**src/rtl/video_sd_timing.sv**
```systemverilog
// Standard-definition composite video timing generator: interlaced or progressive
// sync, burst gate, active-picture strobes and pixel coordinates.
module video_sd_timing #(
    parameter int H_SYNC            = 118,
    parameter int H_BACK_PORCH      = 152,
    parameter int H_ACTIVE          = 1280,
    parameter int H_FRONT_PORCH     = 38,
    parameter int H_VSYNC_PULSE_LEN = 678,
    parameter int H_EQ_PULSE_LEN    = 58,
    parameter int H_BURST_START     = 132,
    parameter int H_BURST_END       = 196,
    parameter int V_HALF_LINES      = 1050,
    parameter int V_EQ_LEN          = 6,
    parameter int V_BLANK_END       = 42,
    parameter int V_ACTIVE_LINES    = 240,
    parameter int HW                = 11,
    parameter int VW                = 11
) (
    input  logic          clk,
    input  logic          rst,
    input  logic          interlace_req,
    output logic          interlace_active,
    output logic          sync_n,
    output logic          color_burst,
    output logic          active,
    output logic          next_pixel,
    output logic          next_line,
    output logic          next_frame,
    output logic          vblank_pulse,
    output logic          current_field,
    output logic [HW-1:0] pix_x,
    output logic [VW-1:0] pix_y
);

    localparam int H_TOTAL = H_SYNC + H_BACK_PORCH + H_ACTIVE + H_FRONT_PORCH;
    localparam int H_HALF  = H_TOTAL / 2;
    localparam int V_FIELD = V_HALF_LINES / 2;
    localparam int VA      = 2 * V_ACTIVE_LINES;
    localparam int HA0     = H_SYNC + H_BACK_PORCH;

    localparam logic [HW-1:0] H_LAST      = HW'(H_TOTAL - 1);
    localparam logic [HW-1:0] H_HALF_LAST = HW'(H_HALF - 1);
    localparam logic [HW-1:0] H_HALF_C    = HW'(H_HALF);
    localparam logic [HW-1:0] H_SYNC_C    = HW'(H_SYNC);
    localparam logic [HW-1:0] H_VS_C      = HW'(H_VSYNC_PULSE_LEN);
    localparam logic [HW-1:0] H_EQ_C      = HW'(H_EQ_PULSE_LEN);
    localparam logic [HW-1:0] HA_START    = HW'(HA0);
    localparam logic [HW-1:0] HA_END      = HW'(HA0 + H_ACTIVE);
    localparam logic [HW-1:0] H_LINE_STB  = HW'(HA0 - 1);
    localparam logic [HW-1:0] H_BST_C     = HW'(H_BURST_START);
    localparam logic [HW-1:0] H_BEN_C     = HW'(H_BURST_END);
    localparam logic [HW-1:0] H_ONE       = HW'(1);

    localparam logic [VW-1:0] V_LAST_I   = VW'(V_HALF_LINES - 1);
    localparam logic [VW-1:0] V_LAST_P   = VW'(V_FIELD - 2);
    localparam logic [VW-1:0] V_B1       = VW'(V_FIELD);
    localparam logic [VW-1:0] V_F0_LAST  = VW'(V_FIELD - 1);
    localparam logic [VW-1:0] V_EQ1      = VW'(V_EQ_LEN);
    localparam logic [VW-1:0] V_EQ2      = VW'(2 * V_EQ_LEN);
    localparam logic [VW-1:0] V_EQ3      = VW'(3 * V_EQ_LEN);
    localparam logic [VW-1:0] V_F0_START = VW'(V_BLANK_END);
    localparam logic [VW-1:0] V_F0_END   = VW'(V_BLANK_END + VA);
    localparam logic [VW-1:0] V_F1_START = VW'(V_FIELD + V_BLANK_END + 1);
    localparam logic [VW-1:0] V_F1_END   = VW'(V_FIELD + V_BLANK_END + 1 + VA);
    localparam logic [VW-1:0] V_ARM0     = VW'(V_BLANK_END - 1);
    localparam logic [VW-1:0] V_ARM1     = VW'(V_FIELD + V_BLANK_END);
    localparam logic [VW-1:0] V_ONE      = VW'(1);

    logic [HW-1:0] hcnt_q, hcnt_d;
    logic [VW-1:0] vcnt_q, vcnt_d;
    logic          ilace_q, ilace_d;
    logic          field_q, field_d;
    logic          cur_field_q, cur_field_d;
    logic          arm_q, arm_d;

    logic          half_end, wrap, in_vsync, in_eq, sync_low, v_active, h_active;
    logic [VW-1:0] v_last, vrel_sync, vrel_act;
    logic [HW-1:0] hmod;

    always_ff @(posedge clk or posedge rst) begin
        if (rst) begin
            hcnt_q      <= '0;
            vcnt_q      <= '0;
            ilace_q     <= 1'b1;
            field_q     <= 1'b0;
            cur_field_q <= 1'b0;
            arm_q       <= 1'b0;
        end else begin
            hcnt_q      <= hcnt_d;
            vcnt_q      <= vcnt_d;
            ilace_q     <= ilace_d;
            field_q     <= field_d;
            cur_field_q <= cur_field_d;
            arm_q       <= arm_d;
        end
    end

    // Sync/burst/active decodes work on the position within the current half-line and field.
    always_comb begin
        half_end  = (hcnt_q == H_HALF_LAST) || (hcnt_q == H_LAST);
        v_last    = ilace_q ? V_LAST_I : V_LAST_P;
        wrap      = half_end && (vcnt_q == v_last);
        hmod      = (hcnt_q >= H_HALF_C) ? (hcnt_q - H_HALF_C) : hcnt_q;
        vrel_sync = field_q ? (vcnt_q - V_B1) : vcnt_q;
        in_vsync  = (vrel_sync >= V_EQ1) && (vrel_sync < V_EQ2);
        in_eq     = (vrel_sync < V_EQ1) || ((vrel_sync >= V_EQ2) && (vrel_sync < V_EQ3));

        if (in_vsync) begin
            sync_low = (hmod < H_VS_C);
        end else if (in_eq) begin
            sync_low = (hmod < H_EQ_C);
        end else begin
            sync_low = (hcnt_q < H_SYNC_C);
        end

        v_active = ((vcnt_q >= V_F0_START) && (vcnt_q < V_F0_END)) ||
                   (field_q && (vcnt_q >= V_F1_START) && (vcnt_q < V_F1_END));
        h_active = (hcnt_q >= HA_START) && (hcnt_q < HA_END);
        vrel_act = vcnt_q - (field_q ? V_F1_START : V_F0_START);

        interlace_active = ilace_q;
        sync_n           = !sync_low;
        color_burst      = v_active && (hcnt_q >= H_BST_C) && (hcnt_q < H_BEN_C);
        active           = v_active && h_active;
        next_pixel       = h_active;
        next_line        = (hcnt_q == H_LINE_STB);
        next_frame       = arm_q && next_line;
        vblank_pulse     = half_end && ((ilace_q && (vcnt_q == V_F0_LAST)) || (vcnt_q == v_last));
        current_field    = cur_field_q && ilace_q;
        pix_x            = active ? (hcnt_q - HA_START) : '0;
        pix_y            = active ? (vrel_act >> 1) : '0;

        hcnt_d      = (hcnt_q == H_LAST) ? '0 : (hcnt_q + H_ONE);
        vcnt_d      = vcnt_q;
        ilace_d     = ilace_q;
        field_d     = field_q;
        cur_field_d = cur_field_q;
        arm_d       = arm_q;

        // Scan mode only changes at the frame wrap so a frame is never cut short.
        if (half_end) begin
            if (wrap) begin
                vcnt_d  = '0;
                ilace_d = interlace_req;
                field_d = 1'b0;
            end else begin
                vcnt_d = vcnt_q + V_ONE;
                if (ilace_q && (vcnt_q == V_F0_LAST)) begin
                    field_d = 1'b1;
                end
            end
        end

        if (arm_q && next_line) begin
            arm_d = 1'b0;
        end
        if (half_end && ((vcnt_q == V_ARM0) || (field_q && (vcnt_q == V_ARM1)))) begin
            arm_d       = 1'b1;
            cur_field_d = field_q;
        end
    end

endmodule

```
**config.mk**
```make
export PLATFORM = ihp-sg13g2
export DESIGN_NAME = video_sd_timing
export DESIGN_NICKNAME = d
export VERILOG_FILES = /design/src/rtl/video_sd_timing.sv
export SDC_FILE = /design/constraint.sdc
export NUM_CORES = 1
export LEC_CHECK = 0
export ABC_AREA = 1
export BUFFER_PORTS_ARGS = -buffer_cell sg13g2_buf_2
export CAP_MARGIN = 20
export CORE_UTILIZATION = 50
export CTS_BUF_LIST = sg13g2_buf_4 sg13g2_buf_8
export DETAILED_ROUTE_END_ITERATION = 16
export PLACE_DENSITY = 0.7
export SKIP_LAST_GASP = 1
export SYNTH_ARGS = -nofsm -noshare
export SYNTH_HDL_FRONTEND = slang
export SYNTH_SLANG_ARGS = --single-unit
```
**constraint.sdc**
```tcl
create_clock -name clk -period 1.6 [get_ports clk]
set_clock_uncertainty 0.1 [all_clocks]
set_input_delay 0.16 -clock clk [delete_from_list [all_inputs] [get_ports clk]]
set_output_delay 0.16 -clock clk [all_outputs]
set_load 0.05 [all_outputs]
```
After elaboration in Yosys (flattened, before gate mapping)
Cells that the tools add are included.
{"block": "word_totals", "inputBits": 3, "elab_cells": 76, "ff_bits": 26, "out_inout_bits": 31}
{"block": "classes", "n_eq_ne": 7, "mux": 14, "n_reduce_logical": 26, "addsub": 6, "n_lt_le_gt_ge": 17}
{"cell": "$mux 11", "n": 6}
{"cell": "$eq 11x10->1 const B", "n": 3}
{"cell": "$add 11x1->11 const B", "n": 2}
{"cell": "$ge 11x10->1 const B", "n": 2}
{"cell": "$lt 11x10->1 const B", "n": 2}
{"cell": "$lt 11x11->1 const B", "n": 2}
{"cell": "$sub 11x10->11 const B", "n": 2}
{"cell": "$mux 10", "n": 2}
{"cell": "$logic_and 1x1->1", "n": 16}
{"cell": "$eq 11x11->1", "n": 1}
{"cell": "$eq 11x11->1 const B", "n": 1}
{"cell": "$eq 11x6->1 const B", "n": 1}
{"cell": "$eq 11x9->1 const B", "n": 1}
{"cell": "$ge 11x3->1 const B", "n": 1}
{"cell": "$ge 11x4->1 const B", "n": 1}
{"cell": "$ge 11x6->1 const B", "n": 1}
{"cell": "$ge 11x8->1 const B", "n": 1}
{"cell": "$ge 11x9->1 const B", "n": 1}
{"cell": "$lt 11x3->1 const B", "n": 1}
{"cell": "$lt 11x4->1 const B", "n": 1}
{"cell": "$lt 11x5->1 const B", "n": 1}
{"cell": "$lt 11x6->1 const B", "n": 1}
{"cell": "$lt 11x7->1 const B", "n": 1}
{"cell": "$lt 11x8->1 const B", "n": 1}
{"cell": "7 further kinds", "n": 18}

Longest topological paths before layout
Gate-level depths: netlist of the first run.
{"block": "depth", "depth_word": 8, "ltp_mapped": 17, "mapped_depth_nobuf": 16}

Least setup slack after synthesis of the first run
Ideal clock, no wire load.
{"block": "synth_path", "path_type": "register to output", "start": "register hcnt_q[1]", "end": "output port pix_y[8]", "path_stages_with_launch": 14, "t_required_ns": 1.340, "t_arrival_ns": 1.822, "slack_ns": -0.482, "path_buffers": 2, "path_cell_list": "dfrbpq_1 > buf_16 > nand2_2 > nor2_2 > nor2_2 > inv_2 > nor2_2 > nor2_2 > inv_1 > a22oi_1 > and2_2 > inv_2 > buf_8 > nor2_1"}
{"block": "synth_via", "elab_chain_len": 4, "elab_cells_between_ends": 5, "cone_classes": "order compare: 2; mux: 1; reduce/logical: 2"}
{"item": "start, declared", "line": "69", "rtl": "logic [HW-1:0] hcnt_q, hcnt_d;"}
{"item": "start signal, assigned", "line": "89", "rtl": "hcnt_q <= hcnt_d;"}
{"item": "$ge 11x9->1 / $lt 11x11->1 (equally long branches)", "line": "118", "rtl": "h_active = (hcnt_q >= HA_START) && (hcnt_q < HA_END);"}
{"item": "$logic_and 1x1->1 (*)", "line": "118"}
{"item": "named net next_pixel", "line": "26", "rtl": "output logic next_pixel,"}
{"item": "$logic_and 1x1->1 (*)", "line": "124", "rtl": "active = v_active && h_active;"}
{"item": "named net active", "line": "25", "rtl": "output logic active,"}
{"item": "$mux 10 (*)", "line": "131", "rtl": "pix_y = active ? (vrel_act >> 1) : '0;"}
{"item": "end, declared", "line": "32", "rtl": "output logic [VW-1:0] pix_y"}
The timed path passes the listed nets; every way through them passes the cells marked *.

Worst setup path in the final report of the first run
{"block": "layout_path", "start": "register hcnt_q[3]", "end": "output port pix_y[3]"}
{"block": "layout_via", "elab_chain_len": 4, "elab_cells_between_ends": 5, "cone_classes": "order compare: 2; mux: 1; reduce/logical: 2"}
{"item": "$ge 11x9->1 / $lt 11x11->1 (equally long branches)", "line": "118"}
{"item": "$logic_and 1x1->1 (*)", "line": "118"}
{"item": "$logic_and 1x1->1 (*)", "line": "124"}
{"item": "$mux 10 (*)", "line": "131"}
Mark *: on every way between the ends. The rest lies on a longest branch, timed or not.

==> results of run 1 <==
[how the worst min path moves through the flow]
stage                              from                to  slack [ns]
after global placement      cur_field_q       cur_field_q        0.18
after floorplan           interlace_req  interlace_active        0.13
final                               rst       cur_field_q        0.22
after global routing                rst         vcnt_q[0]        0.24
after detailed placement          arm_q             arm_q        0.20
after CTS                         arm_q             arm_q        0.21
[final cells by class]
class / count / share of cell area
clock buffers: 5 / 0.0115
clock inverters: 2 / 0.00172
multi-input cells: 277 / 0.447
flip-flops and latches: 26 / 0.206
inverters: 55 / 0.0554
tie cells: 1 / 0.00115
repair buffers: 163 / 0.277
[cells in the final DEF, fill, tap and decap left out, drive strengths merged, types with 12 or more instances in the layout]
| master | count |
|---|---|
| nand2 | 69 |
| nor2 | 69 |
| o21ai | 15 |
| a21oi | 31 |
| nor3 | 25 |
| dfrbpq | 26 |
| nand4 | 14 |
| xnor2 | 13 |
| buf | 167 |
| inv | 57 |
| nand3 | 12 |
[kinds of logic after synthesis]
family	after synthesis	synth area share
AO/OA/AOI/OAI	51	0.120
XOR/XNOR	14	0.0453
buffers and inverters	63	0.118
flip-flops	26	0.284
other	1	0.00162
AND/OR/NAND/NOR	212	0.431
[power by group through the flow]
stage	logic [mW]	registers, mW	clock network [mW]
3_3_place_gp	0.0139	0.874	0
6_report	0.0156	0.863	0.276
2_1_floorplan	0.00886	0.874	0
3_5_place_dp	0.0139	0.874	0
4_1_cts	0.0154	0.862	0.283
5_1_grt	0.0172	0.861	0.310
[registers in the layout, indices dropped and copies added (netlist names)]
signal,count
arm_q,1
cur_field_q,1
field_q,1
hcnt_q,11
interlace_active,1
vcnt_q,11
[repair_timing]
action	in CTS	in global routing
hold buffers	1	0
setup buffers	41	31
resized for setup	76	47
setup endpoints to repair	24	41
pin swaps	17	25
endpoints found under the hold margin	1	0
[per-stage QoR]
stage               worst slack, ns  total power, mW  TNS [ns]
floorplan                    -0.424            0.883     -7.45
global placement             0.0163            0.888         0
detailed placement          -0.0345            0.888   -0.0345
CTS                          -0.112             1.16     -1.89
global route                 -0.350             1.19     -8.41
finish                       -0.280             1.15     -5.80
[per-layer routing]
layer,GRT usage,vias up
Metal5,0,-
Metal4,0.00277,5
Metal3,0.142,204
Metal2,0.233,1487
Metal1,-,1538
==> flow_summary.json, run 1 <==
{
  "outcome": "complete, but fails checks",
  "violations": "setup timing",
  "rows": 24,
  "antenna_found_initial": 0,
  "setup_viol": 26,
  "drc": 0,
  "crit_required_ns": 1.34,
  "period_share": 1.18,
  "layout.nets": 532,
  "wl_metal2_mm": 6.18,
  "cp.arrival_ns": 1.62,
  "slew_headroom": 0.887,
  "htreeDepth": 2,
  "gp_congestion": 0.509,
  "cap_violations": 0,
  "worst_slew_pin_slew_ns": 0.282,
  "die_w_um": 130,
  "fmax_mhz": 532,
  "cts_tree": "built",
  "pin_count": 34,
  "pwr-share-seq": 0.747,
  "ys_seq_area_frac": 0.284,
  "worstSetupEndpoint": "pix_y[3]",
  "peakVddDrop_mv": 2.68,
  "critical_path.startpoint": "hcnt_q[3]",
  "avgSynthCellArea_um2": 12.2,
  "area_growth_pct": 40.9,
  "timing.rr.start": "hcnt_q[1]",
  "core_area_um2": 8530,
  "dr_total_vias": 3234,
  "grt_usage": 0.0914,
  "yosysTopAreaCell": "dfrbpq_1",
  "synthFlopType": "dfrbpq_1",
  "drtIter0Drc": 292,
  "p_leak_nw": 195,
  "cts_buffers": 5,
  "cp_num_cells": 15,
  "cp-end-kind": "primary output",
  "cts-root-buf": "buf_4",
  "final_max_slew_viol_count": 0,
  "syn_area_um2": 4480,
  "final_cells": 529,
  "cp_slowest_cell": "dfrbpq_2",
  "p_clk_frac": 0.239,
  "cts.clk_slew.worst_paths_ns": 0.05,
  "reg2reg_setup_slack_ns": -0.02,
  "dp_cells": 456,
  "cp_common_cell": "nor2_2",
  "die_area_um2": 16800,
  "swShare": 0.146,
  "synth_commonest_cells": "58 x nand2_1, 46 x inv_1, 43 x nor2_1, 26 x dfrbpq_1, 26 x nor2_2",
  "cts.path.max_buffers": 2,
  "yosysTopAreaCellShare": 0.284,
  "ys_warn_count": 1,
  "clkSinkCount": 26,
  "vias_per_cell": 6.11,
  "finalCriticalPeriod_ns": 1.88,
  "initial_core_util": 0.525,
  "fin_ws_ns": -0.280,
  "ys_top_cells_by_area": "dfrbpq_1 28%, nand2_1 9.4%, nor2_1 7.0%",
  "drive_gt1_frac": 0.333,
  "hold_class": "in2async",
  "multi_input_area_um2": 2820,
  "synth.most_common_cell": "nand2_1",
  "worstPathMaxFanout": 8,
  "final_core_util": 0.740,
  "grt_pass1_wl_mm": 18.0,
  "crit_path_max_incr_delay_ns": 0.22,
  "drv_fanout": 0,
  "clk_latency_ns": 0.20,
  "seq_area_um2": 1300,
  "critPathKind": "reg2out",
  "p_int_mw": 0.986,
  "grt_start_max_net_pins": 9,
  "start_kind": "flip-flop",
  "dp.final_hpwl_mm": 8.02,
  "grt_pass1_vias": 2906,
  "gr-total-overflow": 0,
  "worstPathBufferInverterCount": 8,
  "diodes": 0,
  "pwr-share-comb": 0.013,
  "firstDrtPassIters": 5,
  "final_hold_viol_count": 0,
  "drtAntennaViolNets": 0,
  "port_buffers": 32,
  "wl_metal4_mm": 1.22,
  "top_layer": "Metal5",
  "crit_chain": "buf_1, inv_4, nor2_2, nor2_2, inv_2, nor2_2, inv_2, nor2_2, inv_1, a22oi_1, and2_2, inv_8, buf_8, nor3_2, buf_8",
  "fillCellCount": 388,
  "wl_metal3_mm": 5.32,
  "powerDensity_nw_per_um2": 183,
  "wirelength_mm": 12.8,
  "dieHeight_um": 130,
  "synth_seq_cells": 26,
  "rsz0062_at_grt": "true",
  "r2r-end": "vcnt_q[7]",
  "crit_family": "simple AND/OR/NAND/NOR gates",
  "reg2regPathDepth": 12,
  "dpl_cell_area_um2": 5080,
  "syn_nets": 370,
  "whs_ns": 0.216,
  "p_sw_mw": 0.168,
  "synth_cell_types": 32,
  "fin_area_um2": 6320,
  "n_tap_cell": 0,
  "wl_per_cell_um": 24.1,
  "syn_inst": 367
}
Power figures use the tool's default switching activity.
==> run 2, diff against run 1 <==
--- a/config.mk
+++ b/config.mk
@@ -6,7 +6,7 @@
 export NUM_CORES = 1
 export LEC_CHECK = 0
 export ABC_AREA = 1
-export BUFFER_PORTS_ARGS = -buffer_cell sg13g2_buf_2
+export BUFFER_PORTS_ARGS = -buffer_cell sg13g2_buf_4
 export CAP_MARGIN = 20
 export CORE_UTILIZATION = 50
 export CTS_BUF_LIST = sg13g2_buf_4 sg13g2_buf_8
==> constraint.sdc (replaced) <==
create_clock -name clk -period 1.6 [get_ports clk]
set_clock_uncertainty 0.1 [all_clocks]
set_input_delay 0.08 -clock clk [delete_from_list [all_inputs] [get_ports clk]]
set_output_delay 0.08 -clock clk [all_outputs]
set_load 0.05 [all_outputs]
==> run 2 against run 1 <==
The flow still finishes with violations (setup timing). Worst hold slack lost 0.12 ns. Non-clock buffer count shrank 10. Critical path depth grew 1. Clock power shrank 3%. Register-to-register slack lost 0.11 ns. Maximum frequency grew 8.6%. Setup slack gained 0.15 ns. First-iteration DRC count shrank 11%. Via count shrank 7.6%. Wire length shrank 10%. Critical endpoint is now vcnt_q[3].
==> flow_summary.json, run 2 (same netlist as run 1, synthesis figures left out) <==
{
  "clkSinkCount": 26,
  "rows": 24,
  "grt_start_max_net_pins": 9,
  "crit_required_ns": 1.58,
  "layout_common_cells": "107 x buf_1, 49 x nand2_1, 44 x inv_1, 39 x nor2_2, 30 x nor2_1",
  "cts_tree": "built",
  "cts_buffers": 5,
  "dr_total_vias": 2987,
  "crit_chain": "nand2_2, buf_1, buf_1, buf_1, buf_1, buf_1, buf_1, buf_1, buf_1, nor3_1, nand3_1, nand2_2, inv_4, nor3_2, inv_1, a21oi_1",
  "grt_pass1_wl_mm": 17.6,
  "crit_family": "buffers and inverters",
  "peakVddDrop_mv": 4.24,
  "die_w_um": 130,
  "grt_use_metal2": 0.214,
  "powerDensity_nw_per_um2": 183,
  "n_tap_cell": 0,
  "die_area_um2": 16800,
  "cts.clk_slew.worst_paths_ns": 0.06,
  "pin_count": 34,
  "area_growth_pct": 39.7,
  "fin_ws_ns": -0.131,
  "start_kind": "flip-flop",
  "seq_area_um2": 1300,
  "gr-total-overflow": 0,
  "port_buffers": 32,
  "metal3_usage": 0.144,
  "layout_commonest_cell": "buf_1",
  "top_regs": "hcnt_q: 11 flops, vcnt_q: 11 flops",
  "gr-max-usage-layer": "Metal2",
  "fillCellCount": 414,
  "core_area_um2": 8530,
  "grt_pass1_vias": 2980,
  "p_leak_nw": 193,
  "drtAntennaViolNets": 0,
  "initial_core_util": 0.525,
  "worstPathBufferInverterCount": 10,
  "period_share": 1.08,
  "multi_input_area_um2": 2820,
  "final_max_slew_viol_count": 0,
  "use_metal4": 0.00443,
  "dpl_cell_area_um2": 5130,
  "cp.arrival_ns": 1.71,
  "cts-root-buf": "buf_4",
  "violations": "setup timing",
  "worst_slew_pin_slew_ns": 0.260,
  "critPathKind": "reg2reg",
  "dieHeight_um": 130,
  "wl_per_cell_um": 22.1,
  "wirelength_mm": 11.5,
  "dp.final_hpwl_mm": 8.06,
  "outcome": "complete, but fails checks",
  "worstPathMaxFanout": 4,
  "htreeDepth": 2,
  "setup_viol": 30,
  "crit_path_max_incr_delay_ns": 0.23,
  "final_hold_viol_count": 0,
  "vias_per_cell": 5.76,
  "layout.nets": 522,
  "drv_fanout": 0,
  "finalCriticalPeriod_ns": 1.73,
  "cp_slowest_cell": "dfrbpq_2",
  "grt_usage": 0.0882,
  "cp-end-kind": "flip-flop",
  "drive_gt1_frac": 0.329,
  "cap_violations": 0,
  "drc": 0,
  "clk_latency_ns": 0.20,
  "slew_headroom": 0.896,
  "final_core_util": 0.734,
  "cp_common_cell": "buf_1",
  "rsz0062_at_grt": "true",
  "cts.path.max_buffers": 2,
  "antenna_found_initial": 0,
  "hold_class": "in2async",
  "firstDrtPassIters": 4,
  "fmax_mhz": 578,
  "drtIter0Drc": 260,
  "fin_area_um2": 6270,
  "diodes": 0,
  "gp_congestion": 0.506
}
-- run 2: cell count changes in the layout (fill, tap and decap cells not counted), moves of 4 or more --
cell,before,now
buf_2,17,6
inv_2,9,5
buf_1,111,107
buf_8,31,27
buf_4,8,16
-- run 2: repair_timing --
item / 4_1_cts / 5_1_grt
resized for setup: 52 / 42
setup endpoints to repair: 22 / 34
pin swaps: 19 / 26
endpoints found under the hold margin: 1 / 0
hold buffers: 1 / 0
setup buffers: 44 / 27
-- run 2: worst reg2reg max path: cells and delay by family, from the launching register on --
family          cells  stage delay (ns)
compound gates      1             0.07
buf+inv            10             0.67
flops               1             0.23
simple gates        5             0.57
-- run 2: power by group --
| group | internal, mW | switching, mW |
|---|---|---|
| registers | 0.863 | 0 |
| logic | 0.00513 | 0.0119 |
| clock network | 0.120 | 0.148 |
-- run 2: worst paths after layout --
path	from	to	slack, ns	depth (start not counted)
worst max register to register	hcnt_q[3]	vcnt_q[3]	-0.13	16
min in group clk	cur_field_q	cur_field_q	0.19	2
worst min-delay path	rst	hcnt_q[8]	0.09	2
worst min register to register	cur_field_q	cur_field_q	0.19	2
max in group asynchronous	rst	vcnt_q[2]	0.98	3
worst max-delay path	hcnt_q[3]	vcnt_q[3]	-0.13	16
-- run 2: area by class of cell --
type | count | area share
clock buffers | 5 | 0.0116
inverters | 55 | 0.0573
flip-flops and latches | 26 | 0.208
repair buffers | 153 | 0.270
tie cells | 1 | 0.00116
multi-input cells | 277 | 0.450
clock inverters | 2 | 0.00174
-- run 2: layer usage --
metal   part of all wire  routed length, µm
Metal5                 0                  0
Metal3              0.44               5060
Metal2              0.50               5780
Metal4             0.055                631
-- run 2: stage by stage --
step	worst slack [ns]	TNS (ns)	power (mW)	cells	hold WS, ns
floorplan	-0.344	-5.77	0.883	367	0.0523
global placement	0.0335	0	0.889	441	0.126
detailed placement	0.0180	0	0.890	441	0.136
CTS	-0.0268	-0.0606	1.15	493	0.0905
global route	-0.231	-5.33	1.18	519	0.106
finish	-0.131	-1.74	1.15	519	0.0932
==> run 3, diff against run 2 <==
--- a/config.mk
+++ b/config.mk
@@ -6,12 +6,12 @@
 export NUM_CORES = 1
 export LEC_CHECK = 0
 export ABC_AREA = 1
-export BUFFER_PORTS_ARGS = -buffer_cell sg13g2_buf_4
 export CAP_MARGIN = 20
 export CORE_UTILIZATION = 50
 export CTS_BUF_LIST = sg13g2_buf_4 sg13g2_buf_8
 export DETAILED_ROUTE_END_ITERATION = 16
-export PLACE_DENSITY = 0.7
+export DONT_BUFFER_PORTS = 1
+export PLACE_DENSITY = 0.66
 export SKIP_LAST_GASP = 1
 export SYNTH_ARGS = -nofsm -noshare
 export SYNTH_HDL_FRONTEND = slang
==> run 3 against run 2 <==
The run still ends with setup timing unresolved. Sequential share of layout area is 0.83 points higher. Largest cell class unchanged. Cell area is 3.8% lower. First-iteration DRC count fell by 10%. Sequential power barely moved. Sequential cell count stayed put. Total power is 0.16% lower.
==> flow_summary.json, run 3 (same netlist as run 1, synthesis figures left out) <==
{
  "pin_count": 34,
  "area_growth_pct": 34.4,
  "worstSetupEndpoint": "sync_n",
  "layout.nets": 494,
  "start_kind": "flip-flop",
  "total_power_mw": 1.15,
  "vias_per_cell": 5.95,
  "drc": 0,
  "rows": 24,
  "multi_input_area_um2": 2830,
  "reg2reg_setup_slack_ns": 0.08,
  "worstPathMaxFanout": 5,
  "cts_tree": "built",
  "top_regs": "hcnt_q: 11 flops, vcnt_q: 11 flops",
  "worst_slew_pin_slew_ns": 0.449,
  "final_hold_viol_count": 0,
  "cp.arrival_ns": 1.46,
  "antenna_found_initial": 0,
  "firstDrtPassIters": 4,
  "grt_pass1_vias": 2811,
  "cap_violations": 0,
  "initial_core_util": 0.525,
  "dp.final_hpwl_mm": 7.86,
  "period_share": 1.03,
  "grt_usage": 0.0851,
  "diodes": 0,
  "fillCellCount": 429,
  "critPathKind": "reg2out",
  "layout_commonest_cell": "buf_1",
  "core_area_um2": 8530,
  "violations": "setup timing",
  "port_buffers": 0,
  "crit_path_max_incr_delay_ns": 0.22,
  "htreeDepth": 2,
  "wirelength_mm": 11.0,
  "critical_path.startpoint": "vcnt_q[3]",
  "drtAntennaViolNets": 0,
  "hold_class": "in2async",
  "cts_buffers": 5,
  "cts.path.max_buffers": 2,
  "cts-root-buf": "buf_4",
  "final_max_slew_viol_count": 0,
  "seq_area_um2": 1300,
  "clk_latency_ns": 0.20,
  "cts.clk_slew.worst_paths_ns": 0.06,
  "reg2regPathDepth": 10,
  "layout_common_cells": "80 x buf_1, 46 x nand2_1, 42 x nor2_2, 42 x inv_1, 28 x buf_8",
  "p_leak_nw": 204,
  "cp-end-kind": "primary output",
  "die_area_um2": 16800,
  "gr-total-overflow": 0,
  "wl_per_cell_um": 22.3,
  "rsz0062_at_grt": "true",
  "n_tap_cell": 0,
  "outcome": "complete, but fails checks",
  "whs_ns": 0.0753,
  "grt_start_max_net_pins": 9,
  "drtIter0Drc": 233,
  "drv_fanout": 0,
  "clkSinkCount": 26,
  "finalCriticalPeriod_ns": 1.64,
  "crit_required_ns": 1.42,
  "fin_ws_ns": -0.0426,
  "grt_pass1_wl_mm": 16.9,
  "die_w_um": 130,
  "slew_headroom": 0.821,
  "peakVddDrop_mv": 3.16,
  "timing.rr.start": "hcnt_q[1]",
  "fmax_mhz": 609,
  "crit_chain": "nand2_2, buf_1, inv_1, a22oi_1, nor3_1, nand2_1, nand2_2, nand2_2, nand2_1, nand2_1, nor2_2, a21oi_2, buf_8",
  "gp_congestion": 0.499,
  "dieHeight_um": 130,
  "powerDensity_nw_per_um2": 190,
  "setup_viol": 9,
  "dr_total_vias": 2922,
  "cp_slowest_cell": "dfrbpq_2",
  "drive_gt1_frac": 0.358,
  "r2r-end": "vcnt_q[4]"
}
[run 3: worst min-delay path by stage]
stage                  startpoint               end  slack, ns  cells after the start
floorplan           interlace_req  interlace_active       0.05                      1
global placement    interlace_req  interlace_active       0.05                      1
detailed placement  interlace_req  interlace_active       0.07                      1
CTS                           rst         vcnt_q[8]       0.08                      1
global route                  rst         vcnt_q[8]       0.10                      1
finish                        rst         vcnt_q[8]       0.08                      1
[run 3: power breakdown]
| group | total, mW | internal (mW) | switching (mW) |
|---|---|---|---|
| logic | 0.0139 | 0.00253 | 0.0113 |
| registers | 0.863 | 0.863 | 0 |
| clock network | 0.269 | 0.120 | 0.149 |
| total | 1.15 | 0.985 | 0.161 |
[run 3: worst max-delay path, delay by kind of cell, from the launching register on]
| family | cells | cell delay [ns] |
|---|---|---|
| and+or+nand+nor | 8 | 0.63 |
| buffers and inverters | 3 | 0.26 |
| AOI/OAI and AO/OA | 2 | 0.16 |
| DFF | 1 | 0.22 |
[run 3: timing repair]
item | in CTS | in global routing
hold buffers | 1 | 0
gates resized for setup | 38 | 49
setup buffers | 43 | 20
pin swaps | 18 | 29
hold endpoints to repair | 1 | 0
endpoints found under the setup margin | 24 | 35
[run 3: metal layers]
metal	part of all wire	routed length (µm)	track usage	up-vias
Metal4	0.055	604	0.000553	0
Metal2	0.51	5570	0.212	1333
Metal1	-	-	-	1459
Metal3	0.44	4800	0.137	130
Metal5	0	0	0	-
[run 3: per-stage QoR]
| step | area (µm²) | worst slack, ns | TNS, ns | std cells | utilization |
|---|---|---|---|---|---|
| 6_report | 6030 | -0.0426 | -0.115 | 491 | 0.706 |
| 3_5_place_dp | 5130 | 0.0140 | 0 | 423 | 0.601 |
| 3_3_place_gp | 5130 | 0.0711 | 0 | 423 | 0.601 |
| 4_1_cts | 5660 | -0.0271 | -0.0363 | 474 | 0.663 |
| 5_1_grt | 6030 | -0.170 | -2.10 | 491 | 0.706 |
| 2_1_floorplan | 4520 | -0.344 | -5.77 | 367 | - |
[run 3: final cells by class]
class                      count  area share
clock inverter                 2     0.00181
multi-input combinational    277       0.470
inverter                      55      0.0578
clock buffer                   5      0.0120
tie                            1     0.00120
timing repair buffer         125       0.241
sequential                    26       0.217
